==> src/rtl/alu_arb_pkg.sv <==
`timescale 1ns/1ps
`default_nettype none
// ============================================================================
// Package  : alu_arb_pkg
// Brief    : Shared FSM encoding and ALU operation-class codes for alu_arbiter.
// Revision : 1.0
// ============================================================================
package alu_arb_pkg;

    typedef enum logic [1:0] {
        IDLE = 2'd0,
        EXEC = 2'd1,
        RESP = 2'd2
    } arb_state_t;

    localparam logic [1:0] ALU_OP_ADDR   = 2'b00;
    localparam logic [1:0] ALU_OP_BRANCH = 2'b01;
    localparam logic [1:0] ALU_OP_ARITH  = 2'b10;

endpackage
`default_nettype wire

==> src/rtl/rr_arb2.sv <==
`timescale 1ns/1ps
`default_nettype none
// ============================================================================
// Module   : rr_arb2
// Brief    : Two-way round-robin arbiter, combinational one-hot grant.
// Revision : 1.0
// ============================================================================
module rr_arb2 (
    input  logic [1:0] req,
    input  logic       last_grant,
    output logic [1:0] grant
);

    always_comb begin
        grant = 2'b00;
        case (req)
            2'b01:   grant = 2'b01;
            2'b10:   grant = 2'b10;
            // On a tie the requester that did not win last time goes first.
            2'b11:   grant = last_grant ? 2'b01 : 2'b10;
            default: grant = 2'b00;
        endcase
    end

endmodule
`default_nettype wire

==> src/rtl/alu_arbiter.sv <==
`timescale 1ns/1ps
`default_nettype none
// ============================================================================
// Module   : alu_arbiter
// Brief    : Shares one external combinational ALU between two requesters,
//            one transaction per IDLE/RESP -> EXEC -> RESP pass.
// Revision : 1.0
// ============================================================================
module alu_arbiter
    import alu_arb_pkg::*;
#(
    parameter int DATA_W = 32,
    parameter int NREQ   = 2
) (
    input  logic              clk,
    input  logic              rst,
    input  logic [NREQ-1:0]   req_valid,
    output logic [NREQ-1:0]   req_ready,
    input  logic [DATA_W-1:0] req_a      [NREQ],
    input  logic [DATA_W-1:0] req_b      [NREQ],
    input  logic [6:0]        req_funct7 [NREQ],
    input  logic [2:0]        req_funct3 [NREQ],
    input  logic [1:0]        req_alu_op [NREQ],
    output logic [NREQ-1:0]   resp_valid,
    input  logic [NREQ-1:0]   resp_ready,
    output logic [DATA_W-1:0] resp_c     [NREQ],
    output logic [NREQ-1:0]   resp_zero,
    output logic [DATA_W-1:0] alu_a,
    output logic [DATA_W-1:0] alu_b,
    output logic [6:0]        alu_funct7,
    output logic [2:0]        alu_funct3,
    output logic [1:0]        alu_op,
    input  logic [DATA_W-1:0] alu_c,
    input  logic              alu_zero
);

    arb_state_t        r_state;
    arb_state_t        w_state_nxt;
    logic              r_last_grant;
    logic              r_owner;
    logic [1:0]        w_grant;
    logic              w_grant_idx;
    logic              w_accept;
    logic              w_resp_done;

    logic [DATA_W-1:0] r_a;
    logic [DATA_W-1:0] r_b;
    logic [6:0]        r_funct7;
    logic [2:0]        r_funct3;
    logic [1:0]        r_op;
    logic [DATA_W-1:0] r_c;
    logic              r_zero;

    rr_arb2 u_rr_arb2 (
        .req        (req_valid),
        .last_grant (r_last_grant),
        .grant      (w_grant)
    );

    assign w_grant_idx = w_grant[1];
    assign w_resp_done = (r_state == RESP) && resp_ready[r_owner];

    always_ff @(posedge clk or posedge rst) begin
        if (rst) begin
            r_state <= IDLE;
        end else begin
            r_state <= w_state_nxt;
        end
    end

    always_comb begin
        w_state_nxt = r_state;
        w_accept    = 1'b0;
        case (r_state)
            IDLE: begin
                if (|req_valid) begin
                    w_accept    = 1'b1;
                    w_state_nxt = EXEC;
                end
            end
            EXEC: begin
                w_state_nxt = RESP;
            end
            RESP: begin
                // A pending request is taken on the very edge the result is consumed.
                if (w_resp_done) begin
                    if (|req_valid) begin
                        w_accept    = 1'b1;
                        w_state_nxt = EXEC;
                    end else begin
                        w_state_nxt = IDLE;
                    end
                end
            end
            default: begin
                w_state_nxt = IDLE;
            end
        endcase
        req_ready = w_accept ? w_grant : 2'b00;
    end

    always_ff @(posedge clk or posedge rst) begin
        if (rst) begin
            r_last_grant <= 1'b1;
            r_owner      <= 1'b0;
            r_a          <= '0;
            r_b          <= '0;
            r_funct7     <= '0;
            r_funct3     <= '0;
            r_op         <= '0;
            r_c          <= '0;
            r_zero       <= 1'b0;
        end else begin
            if (w_accept) begin
                r_last_grant <= w_grant_idx;
                r_owner      <= w_grant_idx;
                r_a          <= req_a[w_grant_idx];
                r_b          <= req_b[w_grant_idx];
                r_funct7     <= req_funct7[w_grant_idx];
                r_funct3     <= req_funct3[w_grant_idx];
                r_op         <= req_alu_op[w_grant_idx];
            end
            if (r_state == EXEC) begin
                r_c    <= alu_c;
                r_zero <= alu_zero;
            end
        end
    end

    // Operand registers drive the ALU directly, so its inputs only move on a grant.
    assign alu_a      = r_a;
    assign alu_b      = r_b;
    assign alu_funct7 = r_funct7;
    assign alu_funct3 = r_funct3;
    assign alu_op     = r_op;

    for (genvar i = 0; i < NREQ; i++) begin : g_resp
        assign resp_valid[i] = (r_state == RESP) && (r_owner == 1'(i));
        assign resp_c[i]     = (r_owner == 1'(i)) ? r_c : '0;
        assign resp_zero[i]  = (r_owner == 1'(i)) ? r_zero : 1'b0;
    end

endmodule
`default_nettype wire

==> config.mk <==
export PLATFORM = asap7
export DESIGN_NAME = alu_arbiter
export DESIGN_NICKNAME = d
export VERILOG_FILES = /design/src/rtl/alu_arb_pkg.sv /design/src/rtl/rr_arb2.sv /design/src/rtl/alu_arbiter.sv
export SDC_FILE = /design/constraint.sdc
export NUM_CORES = 1
export LEC_CHECK = 0
export BUFFER_PORTS_ARGS = -buffer_cell BUFx3_ASAP7_75t_R
export CORE_MARGIN = 1
export CORE_UTILIZATION = 49
export CORNER = BC
export DETAILED_ROUTE_END_ITERATION = 16
export GPL_ROUTABILITY_DRIVEN = 0
export PLACE_DENSITY = 0.81
export SETUP_SLACK_MARGIN = 2.0
export SYNTH_ARGS = -nofsm -noshare
export SYNTH_HDL_FRONTEND = slang
export SYNTH_SLANG_ARGS = --single-unit
export TNS_END_PERCENT = 30
==> constraint.sdc <==
# times in ps, capacitances in fF
create_clock -name clk -period 460 [get_ports clk]
set_input_delay 92 -clock clk [delete_from_list [all_inputs] [get_ports clk]]
set_output_delay 92 -clock clk [all_outputs]
set_load 3 [all_outputs]
==> asap7_excerpts/config.mk <==
# Excerpt of asap7/config.mk
# A value set with ?= is a default, which the design's own settings replace.
export DONT_USE_CELLS          = *x1p*_ASAP7* *xp*_ASAP7*
export DONT_USE_CELLS          += SDF* ICG*
export PLACE_DENSITY ?= 0.60
export MIN_ROUTING_LAYER       ?= M2
export MIN_CLK_ROUTING_LAYER   ?= M4
export MAX_ROUTING_LAYER       ?= M7
==> asap7_excerpts/tech.lef <==
# Excerpt of asap7/lef/asap7_tech_1x_201209.lef
LAYER M1
  TYPE ROUTING ;
  DIRECTION VERTICAL ;
  PITCH 0.036 ;
  WIDTH 0.018 ;
END M1
LAYER M2
  TYPE ROUTING ;
  DIRECTION HORIZONTAL ;
  WIDTH 0.018 ;
  PITCH 0.045 0.036 ;
END M2
LAYER M3
  TYPE ROUTING ;
  DIRECTION VERTICAL ;
  PITCH 0.036 ;
  WIDTH 0.018 ;
END M3
LAYER M4
  TYPE ROUTING ;
  DIRECTION HORIZONTAL ;
  PITCH 0.048 ;
  WIDTH 0.024 ;
END M4
LAYER M5
  TYPE ROUTING ;
  DIRECTION VERTICAL ;
  PITCH 0.048 ;
  WIDTH 0.024 ;
END M5
LAYER M6
  TYPE ROUTING ;
  DIRECTION HORIZONTAL ;
  PITCH 0.064 ;
  WIDTH 0.032 ;
END M6
LAYER M7
  TYPE ROUTING ;
  DIRECTION VERTICAL ;
  PITCH 0.064 ;
  WIDTH 0.032 ;
  TYPE ROUTING ;
  DIRECTION VERTICAL ;
END M7
# Excerpt of asap7/lef/asap7sc7p5t_28_R_1x_220121a.lef
SITE asap7sc7p5t
  CLASS CORE ;
  SIZE 0.054 BY 0.270 ;
END asap7sc7p5t
==> asap7_excerpts/setRC.tcl <==
# Excerpt of asap7/setRC.tcl
# Resistance in kohm and capacitance in fF, per um of wire. Final timing uses extracted values instead.
set_layer_rc -layer M2 -resistance 4.62311E-02 -capacitance 1.84542E-01
set_layer_rc -layer M3 -resistance 3.63251E-02 -capacitance 1.53955E-01
set_layer_rc -layer M4 -resistance 2.03083E-02 -capacitance 1.89434E-01
set_layer_rc -layer M5 -resistance 1.93005E-02 -capacitance 1.71593E-01
set_layer_rc -layer M6 -resistance 1.18619E-02 -capacitance 1.76146E-01
set_layer_rc -layer M7 -resistance 1.25311E-02 -capacitance 1.47030E-01
set_wire_rc -signal -resistance 3.23151E-02 -capacitance 1.73323E-01
set_wire_rc -clock -resistance 5.13971E-02 -capacitance 1.44549E-01
==> asap7_excerpts/cells.lib <==
/* An excerpt, not the whole library; the values are those that the flow read. Cells: for some kinds
   of gate, the type with the most total area after synthesis of run 1. Some cells of the worst
   setup path after layout of run 1 are included. Some of that path's arcs have their delay table,
   in full. The other tables are samples, cut to their first index points. Units and nominal
   conditions, the same in each file, are given once. Everything else is left out. */
/* asap7/lib/NLDM/asap7sc7p5t_AO_RVT_FF_nldm_211120.lib.gz */
library (asap7sc7p5t_AO_RVT_FF_nldm_211120) {
  delay_model : table_lookup;
  capacitive_load_unit (1,ff);
  leakage_power_unit : "1pW";
  time_unit : "1ps";
  voltage_unit : "1V";
  input_threshold_pct_fall : 50;
  input_threshold_pct_rise : 50;
  nom_temperature : 0;
  nom_voltage : 0.77;
  output_threshold_pct_fall : 50;
  output_threshold_pct_rise : 50;
  slew_lower_threshold_pct_fall : 10;
  slew_lower_threshold_pct_rise : 10;
  slew_upper_threshold_pct_fall : 90;
  slew_upper_threshold_pct_rise : 90;
  operating_conditions (PVT_0P77V_0C) {
    process : 1;
    temperature : 0;
    voltage : 0.77;
  }
  cell (AO21x1_ASAP7_75t_R) {
    area : 0.08748;
    leakage_power () {
      value : 82.0151;
    }
    pin (Y) {
      direction : output;
      function : "(A1 * A2) + (B)";
    }
    pin (A1) {
      direction : input;
      capacitance : 0.620008;
    }
    pin (A2) {
      direction : input;
      capacitance : 0.634173;
    }
    pin (B) {
      direction : input;
      capacitance : 0.634463;
    }
  }
}
/* asap7/lib/NLDM/asap7sc7p5t_INVBUF_RVT_FF_nldm_220122.lib.gz */
library (asap7sc7p5t_INVBUF_RVT_FF_nldm_211120) {
  lu_table_template (delay_template_7x7_x1) {
    variable_1 : input_net_transition;
    variable_2 : total_output_net_capacitance;
  }
  cell (BUFx2_ASAP7_75t_R) {
    area : 0.0729;
    leakage_power () {
      value : 86.9786;
    }
    pin (Y) {
      direction : output;
      function : "A";
    }
    pin (A) {
      direction : input;
      capacitance : 0.577042;
    }
  }
  cell (BUFx3_ASAP7_75t_R) {
    area : 0.08748;
    pin (Y) {
      direction : output;
      function : "A";
      timing () {
        related_pin : "A";
        timing_sense : positive_unate;
        timing_type : combinational;
        cell_fall (delay_template_7x7_x1) {
          index_1 ("5, 10, 20, 40, 80, 160, 320");
          index_2 ("1.44, 2.88, 5.76, 11.52, 23.04, 46.08, 92.16");
          values ( \
            "12.1753, 13.7857, 16.5021, 21.2998, 30.376, 48.2728, 83.9723", \
            "13.7892, 15.4008, 18.1104, 22.91, 31.9999, 49.9048, 85.5989", \
            "16.8735, 18.4813, 21.196, 26.0084, 35.091, 52.977, 88.6855", \
            "21.4569, 23.1935, 26.0286, 30.9357, 40.0614, 57.9568, 93.6266", \
            "27.9178, 29.7985, 32.795, 37.8172, 47.0131, 64.9496, 100.498", \
            "36.7644, 38.8452, 42.1467, 47.4446, 56.6964, 74.5096, 110.114", \
            "49.6091, 51.953, 55.6697, 61.3955, 71.0156, 88.8578, 124.479" \
          );
        }
      }
    }
    pin (A) {
      direction : input;
      capacitance : 0.693513;
    }
  }
}
/* asap7/lib/NLDM/asap7sc7p5t_OA_RVT_FF_nldm_211120.lib.gz */
library (asap7sc7p5t_OA_RVT_FF_nldm_211120) {
  cell (OA21x2_ASAP7_75t_R) {
    area : 0.10206;
    leakage_power () {
      value : 118.393;
    }
    pin (Y) {
      direction : output;
      function : "(A1 * B) + (A2 * B)";
    }
    pin (A1) {
      direction : input;
      capacitance : 0.618357;
    }
    pin (A2) {
      direction : input;
      capacitance : 0.64849;
    }
    pin (B) {
      direction : input;
      capacitance : 0.636321;
    }
  }
}
/* asap7/lib/NLDM/asap7sc7p5t_SIMPLE_RVT_FF_nldm_211120.lib.gz */
library (asap7sc7p5t_SIMPLE_RVT_FF_nldm_250407) {
  lu_table_template (delay_template_7x7) {
    variable_1 : input_net_transition;
    variable_2 : total_output_net_capacitance;
  }
  cell (AND3x4_ASAP7_75t_R) {
    area : 0.20412;
    pin (Y) {
      direction : output;
      function : "(A * B * C)";
      timing () {
        related_pin : "B";
        timing_sense : positive_unate;
        timing_type : combinational;
        cell_fall (delay_template_7x7) {
          index_1 ("5, 10, 20, 40, 80, 160, 320");
          index_2 ("2.88, 5.76, 11.52, 23.04, 46.08, 92.16, 184.32");
          values ( \
            "18.6587, 21.1492, 25.2565, 32.5066, 46.2164, 73.2667, 127.207", \
            "20.3206, 22.814, 26.9339, 34.1943, 47.9053, 74.9622, 128.908", \
            "23.7118, 26.1985, 30.3186, 37.589, 51.3077, 78.3746, 132.322", \
            "29.7758, 32.3238, 36.4965, 43.7916, 57.5152, 84.572, 138.489", \
            "38.5583, 41.3224, 45.7147, 53.1642, 66.9632, 93.9898, 147.918", \
            "51.1877, 54.3184, 58.9912, 66.7258, 80.5844, 107.654, 161.604", \
            "69.8886, 73.3762, 78.6784, 86.8982, 101.028, 128.008, 181.852" \
          );
        }
      }
    }
    pin (A) {
      direction : input;
      capacitance : 1.08526;
    }
    pin (B) {
      direction : input;
      capacitance : 1.04071;
    }
    pin (C) {
      direction : input;
      capacitance : 1.07619;
    }
  }
  cell (NOR2x1_ASAP7_75t_R) {
    area : 0.08748;
    cell_leakage_power : 45.8729;
    leakage_power () {
      value : 45.8729;
    }
    pin (Y) {
      direction : output;
      function : "(!A * !B)";
    }
    pin (A) {
      direction : input;
      capacitance : 1.08944;
    }
    pin (B) {
      direction : input;
      capacitance : 1.10419;
    }
  }
}
/* asap7/lib/NLDM/asap7sc7p5t_SEQ_RVT_FF_nldm_220123.lib */
library (asap7sc7p5t_SEQ_RVT_FF_nldm_220123) {
  lu_table_template (delay_template_7x7) {
    variable_1 : input_net_transition;
    variable_2 : total_output_net_capacitance;
  }
  power_lut_template (passive_power_template_7x1) {
    variable_1 : input_transition_time;
  }
  cell (DFFASRHQNx1_ASAP7_75t_R) {
    area : 0.37908;
    leakage_power () {
      value : 190.671;
    }
    pin (QN) {
      direction : output;
      function : "IQN";
      timing () {
        related_pin : "CLK";
        timing_sense : non_unate;
        timing_type : rising_edge;
        cell_fall (delay_template_7x7) {
          index_1 ("5, 10, 20, 40, 80, 160, 320");
          index_2 ("0.72, 1.44, 2.88, 5.76, 11.52, 23.04, 46.08");
          values ( \
            "36.5224, 40.4407, 46.7566, 56.3899, 71.9257, 99.6584, 153.253", \
            "38.0546, 41.9779, 48.2945, 57.9249, 73.4601, 101.169, 154.744", \
            "40.8568, 44.7739, 51.0991, 60.73, 76.2625, 103.966, 157.508", \
            "45.0069, 48.9207, 55.2367, 64.8754, 80.4174, 108.155, 161.747", \
            "50.5199, 54.4289, 60.7485, 70.3828, 85.9414, 113.695, 167.257", \
            "57.7569, 61.6462, 67.9493, 77.5765, 93.1119, 120.851, 174.49", \
            "66.8251, 70.6945, 76.9778, 86.5942, 102.135, 129.85, 183.41" \
          );
        }
      }
    }
    pin (CLK) {
      direction : input;
      capacitance : 0.503152;
      internal_power () {
        when : "(!D * !RESETN * !SETN * !QN)";
        rise_power (passive_power_template_7x1) {
          index_1 ("5, 10");
          values ( \
            "0.3345, 0.32966" \
          );
        }
      }
    }
    pin (D) {
      direction : input;
      capacitance : 0.623429;
    }
    pin (RESETN) {
      direction : input;
      capacitance : 0.802909;
    }
    pin (SETN) {
      direction : input;
      capacitance : 1.16446;
    }
    ff (IQN,IQNN) {
      clear : "!SETN";
      clocked_on : "CLK";
      next_state : "!D";
      preset : "!RESETN";
    }
  }
}
* Word-level counts from Yosys, hierarchy flattened
Cells that the tools add are included.
Word-level totals: output and inout bits 146, flip-flop bits (word level) 113, word-level logic and storage cells 58, input bits 191
Cells by class: muxes and demuxes 31, reduce and logical (&&, ||, !) cells 6, bitwise logic cells 2, equal/unequal tests 7, $lt $le $gt $ge 2
Operators with widths (count):
- two-way mux 32 bit | 8
- two-way mux 7 bit | 3
- two-way mux 2 bit | 7
- case mux 2 bit (3 select lines) | 2
- two-way mux 3 bit | 3
- two-way mux 1 bit | 7
- == test 2 bit (second input constant) | 3
- == test 2 x 1 -> 1 bit (second input constant) | 2
- != test 2 bit (second input constant) | 2
- logical AND 1 bit | 3
- greater-or-equal comparator 2 bit (second input constant) | 1
- logical NOT 2 bit | 1
- less-than comparator 1 x 2 -> 1 bit (second input constant) | 1
- NOT 1 -> 2 bit | 1
- case mux 1 bit (2 select lines) | 1
- AND reduction 2 bit | 1
- OR reduction 2 bit | 1
- NOT 1 bit | 1

* Logic depth before layout (Yosys ltp)
Gate-level depths: netlist of run 1.
depth in word-level cells 6, gate-level depth with buffers 7, depth with buffers taken out 4

* By module
Synthesis of run 1 repeated with hierarchy kept, for this count alone.
Second synthesis, totals: cells, all modules 915, area total of the unflattened synthesis 115.882 um^2
Modules (own cells, without submodules):
- alu_arbiter | cells an instance 912, times used 1, area an instance 115.605 um^2, seq. area each 42.836 um^2
- rr_arb2 | cells an instance 3, times used 1, area an instance 0.277 um^2, seq. area each 0.000 um^2

* Worst setup path before layout of run 1
Ideal clock, no wire load.
kind input port to output port, start point input req_valid[0], end point output req_ready[0], stages on the path 5, buffers on the path 3, path slack 171.2 ps, required time 368.0 ps, data arrival time 196.8 ps, path through OA21x2 BUFx3 BUFx2 BUFx2 AND3x1
On the way: word-level cells in the longest chain between the ends 5, elaborated cells between the ends (all ways) 9, those cells by class 3 x eq/ne; 5 x mux; 1 x reduce/logical
Ends and longest elaborated chain:
- start: declaration | RTL line alu_arbiter.sv:17 | input logic [NREQ-1:0] req_valid,
- OR reduction 2 bit | RTL line alu_arbiter.sv:76, alu_arbiter.sv:87
- two-way mux 1 bit | RTL line alu_arbiter.sv:76, alu_arbiter.sv:87
- two-way mux 1 bit | RTL line alu_arbiter.sv:86 | if (w_resp_done) begin
- case mux 1 bit (2 select lines) | RTL line alu_arbiter.sv:74 | case (r_state)
- two-way mux 2 bit * | RTL line alu_arbiter.sv:99 | req_ready = w_accept ? w_grant : 2'b00;
- end: declaration | RTL line alu_arbiter.sv:18 | output logic [NREQ-1:0] req_ready,
Mark *: on every way between the ends. The rest lies on a longest branch, timed or not.

* Worst setup path in the final report of run 1
start point register r_state[0], end point output req_ready[1]
On the way: word-level cells in the longest chain between the ends 5, elaborated cells between the ends (all ways) 6, those cells by class 1 x eq/ne; 3 x mux; 2 x reduce/logical
Ends and longest elaborated chain:
- start: declaration | RTL line alu_arbiter.sv:37 | arb_state_t r_state;
- start signal: assignment | RTL line alu_arbiter.sv:67 | r_state <= w_state_nxt;
- == test 2 bit | RTL line alu_arbiter.sv:61, alu_arbiter.sv:74
- logical AND 1 bit | RTL line alu_arbiter.sv:61 | assign w_resp_done = (r_state == RESP) && resp_ready[r_owner];
- two-way mux 1 bit | RTL line alu_arbiter.sv:86
- case mux 1 bit (2 select lines) * | RTL line alu_arbiter.sv:74
- two-way mux 2 bit * | RTL line alu_arbiter.sv:99
Marks and branches as above.

* Cells and area after synthesis of run 1, for the excerpt's cell types
Instances and area:
- DFFASRHQNx1 | count 113, area 42.836 um^2
- AO21x1 | count 155, area 13.559 um^2
- OA21x2 | count 111, area 11.329 um^2
- NOR2x1 | count 66, area 5.774 um^2
- BUFx2 | count 65, area 4.738 um^2
- BUFx3 | count 3, area 0.262 um^2
- AND3x4 | count 1, area 0.204 um^2
- types not in the excerpt (13) | count 206, area 17.102 um^2
- all cells | count 720, area 95.805 um^2

* Slew, load and delay along the final worst setup path of run 1
Loads are pin plus wire capacitance. Wire resistance can move a delay away from a plain table lookup.
Start of the path: kind flip-flop to output port, launch clock arrival 60.4 ps
Arc by arc:
- DFFASRHQNx1 | timing arc CLK->QN, edges rise->fall, wire delay to the input 0.0 ps, slew at the input 9.8 ps, fanout 5, load capacitance 5.80 fF, cell delay 57.6 ps
- OA21x2 | timing arc B->Y, edges fall->fall, wire delay to the input 0.8 ps, slew at the input 42.0 ps, fanout 42, load capacitance 35.76 fF, cell delay 51.7 ps
- AND3x4 | timing arc B->Y, edges fall->fall, wire delay to the input 16.7 ps, slew at the input 116.1 ps, fanout 3, load capacitance 2.46 fF, cell delay 43.8 ps
- BUFx3 | timing arc A->Y, edges fall->fall, wire delay to the input 0.1 ps, slew at the input 11.2 ps, fanout 1, load capacitance 3.23 fF, cell delay 16.0 ps
At the end point: data arrival time 247.3 ps, required time 368.0 ps, path slack 120.7 ps

==> flow_summary.toml, run 1 <==
[run_status]
outcome = "finished clean"

[logic_synthesis]
adder_cell_area_share_of_the_yosys_netlist = 0
ys_types = 20
synth-async-reset-ratio = 1.000
ys_top_cells_by_count = "AO21x1, DFFASRHQNx1, OA21x2, INVx1, OA211x2"
postSynthAreaPerCell_um2 = 0.1331
synth_compound_area_frac = 0.3572
ys_top_cells_by_area = "DFFASRHQNx1, AO21x1, OA21x2"
synth-warning-count = 1
synth-simple-area-share = 0.09953
synth_top_area_cell = "DFFASRHQNx1"
ys_seq_elements = 113
syn-instance-count = 720
synth-xor-area-share = 0
synth_seq_area_share = 0.4471
post-synth-top-count-cell = "AO21x1"
post_synth_instance_area_um2 = 95.81
synth_comb_area_leader = "compound AO/OA/AOI/OAI gates"
ys.flop_type = "DFFASRHQNx1"
post-synth-top-area-fraction = 0.4471

[clocking]
post_cts_resize_count = 0
hold_buffers = 0
buffers_inserted_during_post_cts_setup_optimization = 0
clockRootBuffer = "BUFx4"
worstSkewPairLatency_ps = 60
tritoncts_clock_tree = "done"
h_tree_lvls = 4
clock_sink_count = 113
clk_transition_reported_paths_ps = 11
clock_path_buffers = 2
cts_made_buffers = 17

[final_layout]
syn_to_final_growth_pct = 39.64
finalNetCount = 1317
antenna_cells_inserted = 0
final_instance_count_without_filler_cells = 1240
drive_above_1_share = 0.5026

[routing]
routed-via-count = 8487
number_of_routed_nets_with_antenna_violations = 0
postRouteWirelength_um = 2642
drt-m2-wl_um = 908
detail_route.first_pass.iterations = 3
routed_via_density = 6.844
detail_route.wl_per_cell_um = 2.131
m3WireLength_um = 1126
post-route-drc-count = 0
detailedRoute.firstIterationViolations = 303
detailroute.wirelength.m4_um = 382

[power]
ir_worst_vdd_mv = 7.082
leakagePower_nw = 70.00
power_density_nw_per_um2 = 22040

[setup_path]
startpoint_type = "flop"
critical_path.reg2reg.endpoint = "alu_b[18]"
worst_ep_required_time_ps = 368
critPathCaptureType = "output port"
critical_path_arrival_ps = 247
reg2reg_depth = 4
worst-setup-path-type = "reg -> out"
worstPathMaxFanout = 42
setup.reg_to_reg.worst_slack_ps = 160
reg2reg_from = "r_state[0]"

[worst_hold_path]
hold_path.class = "in -> reg"
holdPathEnd = "r_c[10]"
hold_path_depth = 2
holdCritStartpoint = "alu_c[10]"

[sta]
fin_crit_sh = 0.7376
finalSetupTns_ps = 0
max_slew_margin = 0.3106
fin_worst_skew_ps = 3.615
max_clock_freq_mhz = 2947
timing.final.setup_violations = 0
worst_pin_slew_ps = 220.6
timing_max_transition_violations_final = 0
rsz_0062_raised_after_global_routing = "no"
final.min_clock_period_ps = 339.3
hold_viol_final = 0

[floorplan]
core_area_um2 = 191.8
die_y_um = 15.98
ios = 337
placementRows = 51
die_width_um = 15.98
dieArea_um2 = 255.4
initial_utilization = 0.4994

[placement]
io_buffer_count = 336
sum_of_net_half_perimeters_after_detailed_placement_um = 1937
dp.cells = 1209

[global_routing]
globalRouteOverflowTotal = 0
grt_first_pass_wirelength_um = 4081
grt_pass1_vias = 7756
grt_start_max_net_pins = 79
groute.usage.overall = 0.1242

[job]
cap_viol_max_count = 0
[power breakdown]
group	total (W)	internal [W]	switching, W
Clock	0.000446	0.000286	0.000160
Combinational	0.00170	0.000851	0.000847
Sequential	0.000805	0.000678	0.000127
[cell usage in the layout (no fill, tap or decap), types with 3 or more instances in the layout]
| cell | netlist | routed |
|---|---|---|
| DFFASRHQNx1 | 113 | 113 |
| BUFx12 | 0 | 4 |
| NAND2x1 | 34 | 34 |
| NOR2x1 | 66 | 66 |
| BUFx10 | 0 | 16 |
| BUFx3 | 3 | 345 |
| OA21x2 | 111 | 111 |
| AND3x1 | 3 | 3 |
| INVx3 | 1 | 5 |
| AO21x1 | 155 | 155 |
| INVx1 | 81 | 80 |
| INVx4 | 0 | 3 |
| OA211x2 | 76 | 76 |
| TIEHIx1 | 1 | 113 |
[per-layer routing]
layer,vias up,global-route usage
M4,199,0.05625
M2,4377,0.2831
M5,4,0.06655
M3,763,0.2146
M1,3140,-
M6,4,0
M7,-,0
[worst max-delay path, stage by stage, from the launching register on]
cell,delay (ps)
DFFASRHQNx1,58
OA21x2,52
AND3x4,44
BUFx3,16
[state kept, by name, indices dropped and copies added (netlist names)]
signal	count
r_c	32
alu_b	32
alu_funct7	7
alu_funct3	3
r_last_grant	1
alu_op	2
alu_a	32
r_owner	1
r_zero	1
r_state	2
[cell type report]
class                      instances  area (um^2)
clock buffer                      24        4.622
clock inverter                     7       0.5540
fill                            1061        58.06
inverter                          82        3.630
multi-input combinational        452        43.75
sequential                       113        42.84
tap                              102        2.974
tie                              113        4.943
timing repair buffer             347        30.47
[cell families (layout without fill, tap and decap cells)]
family,after synthesis,count (layout)
flip-flops,113,113
AND/OR/NAND/NOR,107,107
AO/OA/AOI/OAI,345,345
other,1,113
buffers and inverters,154,460
[stage by stage]
stage / hold WS (ps) / utilization / instance area [um^2] / setup slack (ps) / total power (W)
detailed placement: 51.66 / 0.6704 / 128.6 / 137.6 / 0.002513
CTS: 43.02 / 0.6974 / 133.8 / 125.4 / 0.002959
finish: 44.69 / 0.6974 / 133.8 / 120.7 / 0.002949
global route: 41.39 / 0.6974 / 133.8 / 116.4 / 0.003042
global placement: 51.31 / 0.6704 / 128.6 / 138.3 / 0.002498
floorplan: 50.25 / - / 100.7 / 73.26 / 0.002018
[how the worst max path moves through the flow]
stage,start,slack [ps],endpoint,cells after the start
3_3_place_gp,req_valid[0],138,req_ready[1],5
2_1_floorplan,rst,73,r_last_grant,1
4_1_cts,r_state[0],125,req_ready[1],3
6_report,r_state[0],121,req_ready[1],3
5_1_grt,r_state[0],116,req_ready[1],3
3_5_place_dp,req_valid[0],138,req_ready[1],5
Power figures use the tool's default switching activity.
==> inputs of run 2 (changes only) <==
Settings changed: CORE_UTILIZATION 49 to 45, PLACE_DENSITY 0.81 to 0.78.
Clock period 460 ps to 305 ps, I/O delays scaled along.
==> run 2 against run 1 <==
Effect of this change:
- largest cell class unchanged
- via count down 0.74%
- register-to-register slack worse by 83 ps
- global-route usage decreased by 1.1 points
- sequential power increased by 50%
- clock-buffer cell count grew 1
- setup slack worse by 100 ps
- first-iteration DRC count down 29%
- sequential share of layout area shrank 0.22 points
==> flow_summary.toml, run 2 (same netlist as run 1, synthesis figures left out) <==
[run_status]
outcome = "finished clean"

[floorplan]
initial_utilization = 0.4609
placementRows = 53
die_y_um = 16.59
core_area_um2 = 207.9
ios = 337
die_width_um = 16.59
dieArea_um2 = 275.3

[setup_path]
cp-endpoint = "resp_c[56]"
critical_path_arrival_ps = 227
critical_path.slowest_cell = "DFFASRHQNx1"
critical_path.reg2reg.endpoint = "alu_op[0]"
reg2reg_depth = 5
setup.reg_to_reg.worst_slack_ps = 77
cpPeakStageDelay_ps = 50
startpoint_type = "flop"
critPathCaptureType = "output port"
worstPathMaxFanout = 36
reg2reg_from = "r_owner"
critical_path.cell_chain = "INVx3, BUFx3, NOR2x1, BUFx3"
critPathMostFrequentCell = "BUFx3"
setup.worst_path.start = "r_owner"
worst-setup-path-type = "reg -> out"
worst_ep_required_time_ps = 244

[global_routing]
grt_pass1_vias = 7624
grt_first_pass_wirelength_um = 4026
globalRouteOverflowTotal = 0
groute.usage.overall = 0.1134
grt_start_max_net_pins = 112

[placement]
sum_of_net_half_perimeters_after_detailed_placement_um = 1927
dp.cells = 1217
io_buffer_count = 336

[worst_hold_path]
hold_path.class = "in -> async"

[clocking]
clk_transition_reported_paths_ps = 10
cts_made_buffers = 17
clockRootBuffer = "BUFx4"
worstSkewPairLatency_ps = 61
clock_path_buffers = 2
clock_sink_count = 113
post_cts_resize_count = 0
h_tree_lvls = 4
tritoncts_clock_tree = "done"

[sta]
max_clock_freq_mhz = 3472
finalSetupTns_ps = 0
hold_viol_final = 0
max_slew_margin = 0.2472
timing_max_transition_violations_final = 0
rsz_0062_raised_after_global_routing = "no"
fin_worst_skew_ps = 3.413
timing.final.setup_violations = 0
final.min_clock_period_ps = 288.1
fin_crit_sh = 0.9445
worst_pin_slew_ps = 240.9

[final_layout]
fillCellCount = 1139
most-common-layout-cells = "BUFx3, AO21x1, DFFASRHQNx1, TIEHIx1, OA21x2"
finalNetCount = 1322
final_instance_count_without_filler_cells = 1249
layout.cells.most_common = "BUFx3"
antenna_cells_inserted = 0
syn_to_final_growth_pct = 40.62
drive_above_1_share = 0.5048

[routing]
detail_route.first_pass.iterations = 3
post-route-drc-count = 0
detail_route.wl_per_cell_um = 2.107
drt-m2-wl_um = 942
postRouteWirelength_um = 2632
detailedRoute.firstIterationViolations = 215
m3WireLength_um = 1137
number_of_routed_nets_with_antenna_violations = 0
routed_via_density = 6.745
detailroute.wirelength.m4_um = 354
routed-via-count = 8424

[job]
cap_viol_max_count = 0

[power]
ir_worst_vdd_mv = 8.709
leakagePower_nw = 70.88
power_density_nw_per_um2 = 33230
run 2: worst max-delay path: cells and delay by family, from the launching register on:
kind / cells / cell delay, ps
AND/OR/NAND/NOR: 1 / 23
buffers and inverters: 3 / 63
flip-flops: 1 / 50
run 2: what timing repair did:
item / in CTS / in global routing
hold endpoints to repair: 2 / 0
setup buffers: 0 / 0
hold buffers: 1 / 0
run 2: metrics by stage:
step	area (um^2)	util	hold WS [ps]	setup slack (ps)	power [W]
after floorplan	100.7	-	50.25	78.16	0.003040
after global placement	129.3	0.6218	51.43	73.94	0.003776
after detailed placement	129.3	0.6218	51.39	76.86	0.003792
after CTS	134.7	0.6481	9.299	25.80	0.004491
after global routing	134.7	0.6481	7.053	12.58	0.004616
final	134.7	0.6481	11.33	16.94	0.004477
run 2: how the worst min path moves through the flow:
stage                 start       to  depth (start not counted)
floorplan            r_c[0]   r_c[0]                          2
global placement    r_c[28]  r_c[28]                          2
detailed placement  r_c[26]  r_c[26]                          2
CTS                     rst  r_owner                          3
global route            rst  r_owner                          3
finish                  rst  r_owner                          3
run 2: power by group:
| group | total (W) | switching (W) | internal [W] |
|---|---|---|---|
| combinational | 0.00257 | 0.00129 | 0.00129 |
| clock | 0.000696 | 0.000240 | 0.000455 |
| sequential | 0.00121 | 0.000183 | 0.00102 |
run 2: per-layer routing:
metal / global-route usage / vias up / part of all wire
M1: - / 3150 / -
M2: 0.2525 / 4423 / 0.36
M3: 0.1964 / 651 / 0.43
M4: 0.05923 / 200 / 0.13
M5: 0.05738 / 0 / 0.075
M6: 0 / 0 / 0
M7: 0 / - / 0
run 2: cell type report:
class / instances / area, um^2 / area share
clock buffer: 25 / 4.899 / 0.03636
clock inverter: 6 / 0.4957 / 0.003680
inverter: 82 / 3.630 / 0.02695
multi-input combinational: 452 / 43.75 / 0.3248
sequential: 113 / 42.84 / 0.3180
tap: 106 / 3.091 / 0.02294
tie: 113 / 4.943 / 0.03669
timing repair buffer: 352 / 31.07 / 0.2306
==> inputs of run 3 (changes only) <==
Settings changed: CAP_MARGIN set to 15, CORE_MARGIN 1 to unset, CORE_UTILIZATION 45 to 40, PLACE_DENSITY 0.78 to 0.71.
==> run 3 against run 2 <==
Effect of this change:
- design area is 0.46% higher
- register-to-register slack worse by 16 ps
- via count hardly changed
- combinational power hardly changed
- setup slack better by 6.2 ps
- die area is 11% higher
- wire length is 2.7% higher
- clock skew is 0.89 ps lower
- clock-buffer cell count stayed put
- sequential power hardly changed
- critical endpoint is now req_ready[1]
==> flow_summary.toml, run 3 (same netlist as run 1, synthesis figures left out) <==
[final_layout]
syn_to_final_growth_pct = 41.26
layout.cells.most_common = "BUFx3"
drive_above_1_share = 0.5074
most-common-layout-cells = "BUFx3, AO21x1, DFFASRHQNx1, TIEHIx1, OA21x2"
finished_cell_area_um2 = 135.3
antenna_cells_inserted = 0
finalNetCount = 1326
final_instance_count_without_filler_cells = 1261

[sta]
fin_worst_skew_ps = 2.519
final.min_clock_period_ps = 281.9
max_clock_freq_mhz = 3547
timing_max_transition_violations_final = 0
fin_crit_sh = 0.9243
max_slew_margin = 0.4093
timing.final.setup_violations = 0
rsz_0062_raised_after_global_routing = "no"
hold_viol_final = 0
worst_pin_slew_ps = 189.0
fin_worst_hold_slack_ps = 13.05
finalSetupTns_ps = 0

[routing]
routed_via_density = 6.676
post-route-drc-count = 0
detail_route.first_pass.iterations = 4
detail_route.wl_per_cell_um = 2.143
number_of_routed_nets_with_antenna_violations = 0
routed-via-count = 8418
detailedRoute.firstIterationViolations = 242
postRouteWirelength_um = 2702

[power]
ir_worst_vdd_mv = 9.744
power_density_nw_per_um2 = 33160
leakagePower_nw = 71.18

[floorplan]
die_width_um = 17.48
initial_utilization = 0.4031
core_area_um2 = 237.7
dieArea_um2 = 305.4
die_y_um = 17.48
ios = 337
placementRows = 57

[setup_path]
critical_path.cell_chain = "AND2x2, AO211x2, AND3x4, BUFx3"
startpoint_type = "flop"
critical_path_arrival_ps = 221
reg2reg_from = "r_owner"
timing.critical_path.max_delay_family = "simple AND/OR/NAND/NOR gates"
setup.worst_path.start = "r_owner"
critPathCaptureType = "output port"
worst_ep_required_time_ps = 244
critical_path.slowest_cell = "DFFASRHQNx1"
cpPeakStageDelay_ps = 50
worst-setup-path-type = "reg -> out"
worstPathMaxFanout = 20
worst-path-buf-inv = 1

[global_routing]
grt_pass1_vias = 7992
grt_start_max_net_pins = 77
groute.usage.overall = 0.1059
globalRouteOverflowTotal = 0
grt_first_pass_wirelength_um = 4138

[clocking]
clock_path_buffers = 2
clock_sink_count = 113
clk_transition_reported_paths_ps = 11
worstSkewPairLatency_ps = 60
post_cts_resize_count = 0
h_tree_lvls = 4
clockRootBuffer = "BUFx4"
cts_made_buffers = 17
tritoncts_clock_tree = "done"

[placement]
detailed_place.area_um2 = 129.8
io_buffer_count = 336
sum_of_net_half_perimeters_after_detailed_placement_um = 2019
dp.cells = 1229

[worst_hold_path]
hold_path.class = "in -> async"

[job]
cap_viol_max_count = 0

[run_status]
outcome = "finished clean"
[run 3: changes by cell type in the layout (fill, tap and decap cells not counted), sizes merged]
cell | previous run | this run
BUF | 377 | 381
[run 3: final timing paths]
kind                                endpoint  slack, ps  cells past startpoint
max in group asynchronous       r_last_grant        213                      3
min in group clk                     r_c[12]         13                      2
worst max-delay path            req_ready[1]         23                      4
worst max register to register     alu_b[31]         61                      5
worst min register to register       r_c[26]         52                      2
worst min-delay path                 r_c[24]         13                      2
[run 3: area by class of cell]
cell class / count / area (um^2)
tie: 113 / 4.943
inverter: 82 / 3.645
multi-input combinational: 452 / 43.75
fill: 1377 / 102.4
tap: 114 / 3.324
clock buffer: 25 / 4.899
timing repair buffer: 356 / 31.43
clock inverter: 6 / 0.4957
sequential: 113 / 42.84
[run 3: what timing repair did]
item	4_1_cts	5_1_grt
endpoints found under the setup margin	3	0
hold buffers	0	0
setup buffers	1	0
[run 3: worst reg2reg max path, stage delays in order, from the launching register on]
cell         delay, ps
DFFASRHQNx1         50
AND2x2              23
AO211x2             35
NAND2x2             55
BUFx6f              31
OA21x2              34
[run 3: stage by stage]
stage | setup WS, ps | power [W] | util
after floorplan | 78.16 | 0.003040 | -
after global placement | 41.44 | 0.003789 | 0.5463
after detailed placement | 40.80 | 0.003807 | 0.5463
after CTS | 20.46 | 0.004512 | 0.5694
after global routing | 12.47 | 0.004633 | 0.5694
final | 23.10 | 0.004487 | 0.5694
[run 3: per-layer routing]
metal  global-route usage  wire (um)
M7                      0          0
M6                      0          0
M5                0.04146        168
M4                0.05512        373
M3                 0.1950       1209
M2                 0.2336        949
[run 3: power breakdown]
| group | total (W) | internal [W] | switching, W |
|---|---|---|---|
| clock network | 0.000699 | 0.000455 | 0.000244 |
| logic | 0.00259 | 0.00129 | 0.00130 |
| registers | 0.00120 | 0.00102 | 0.000180 |
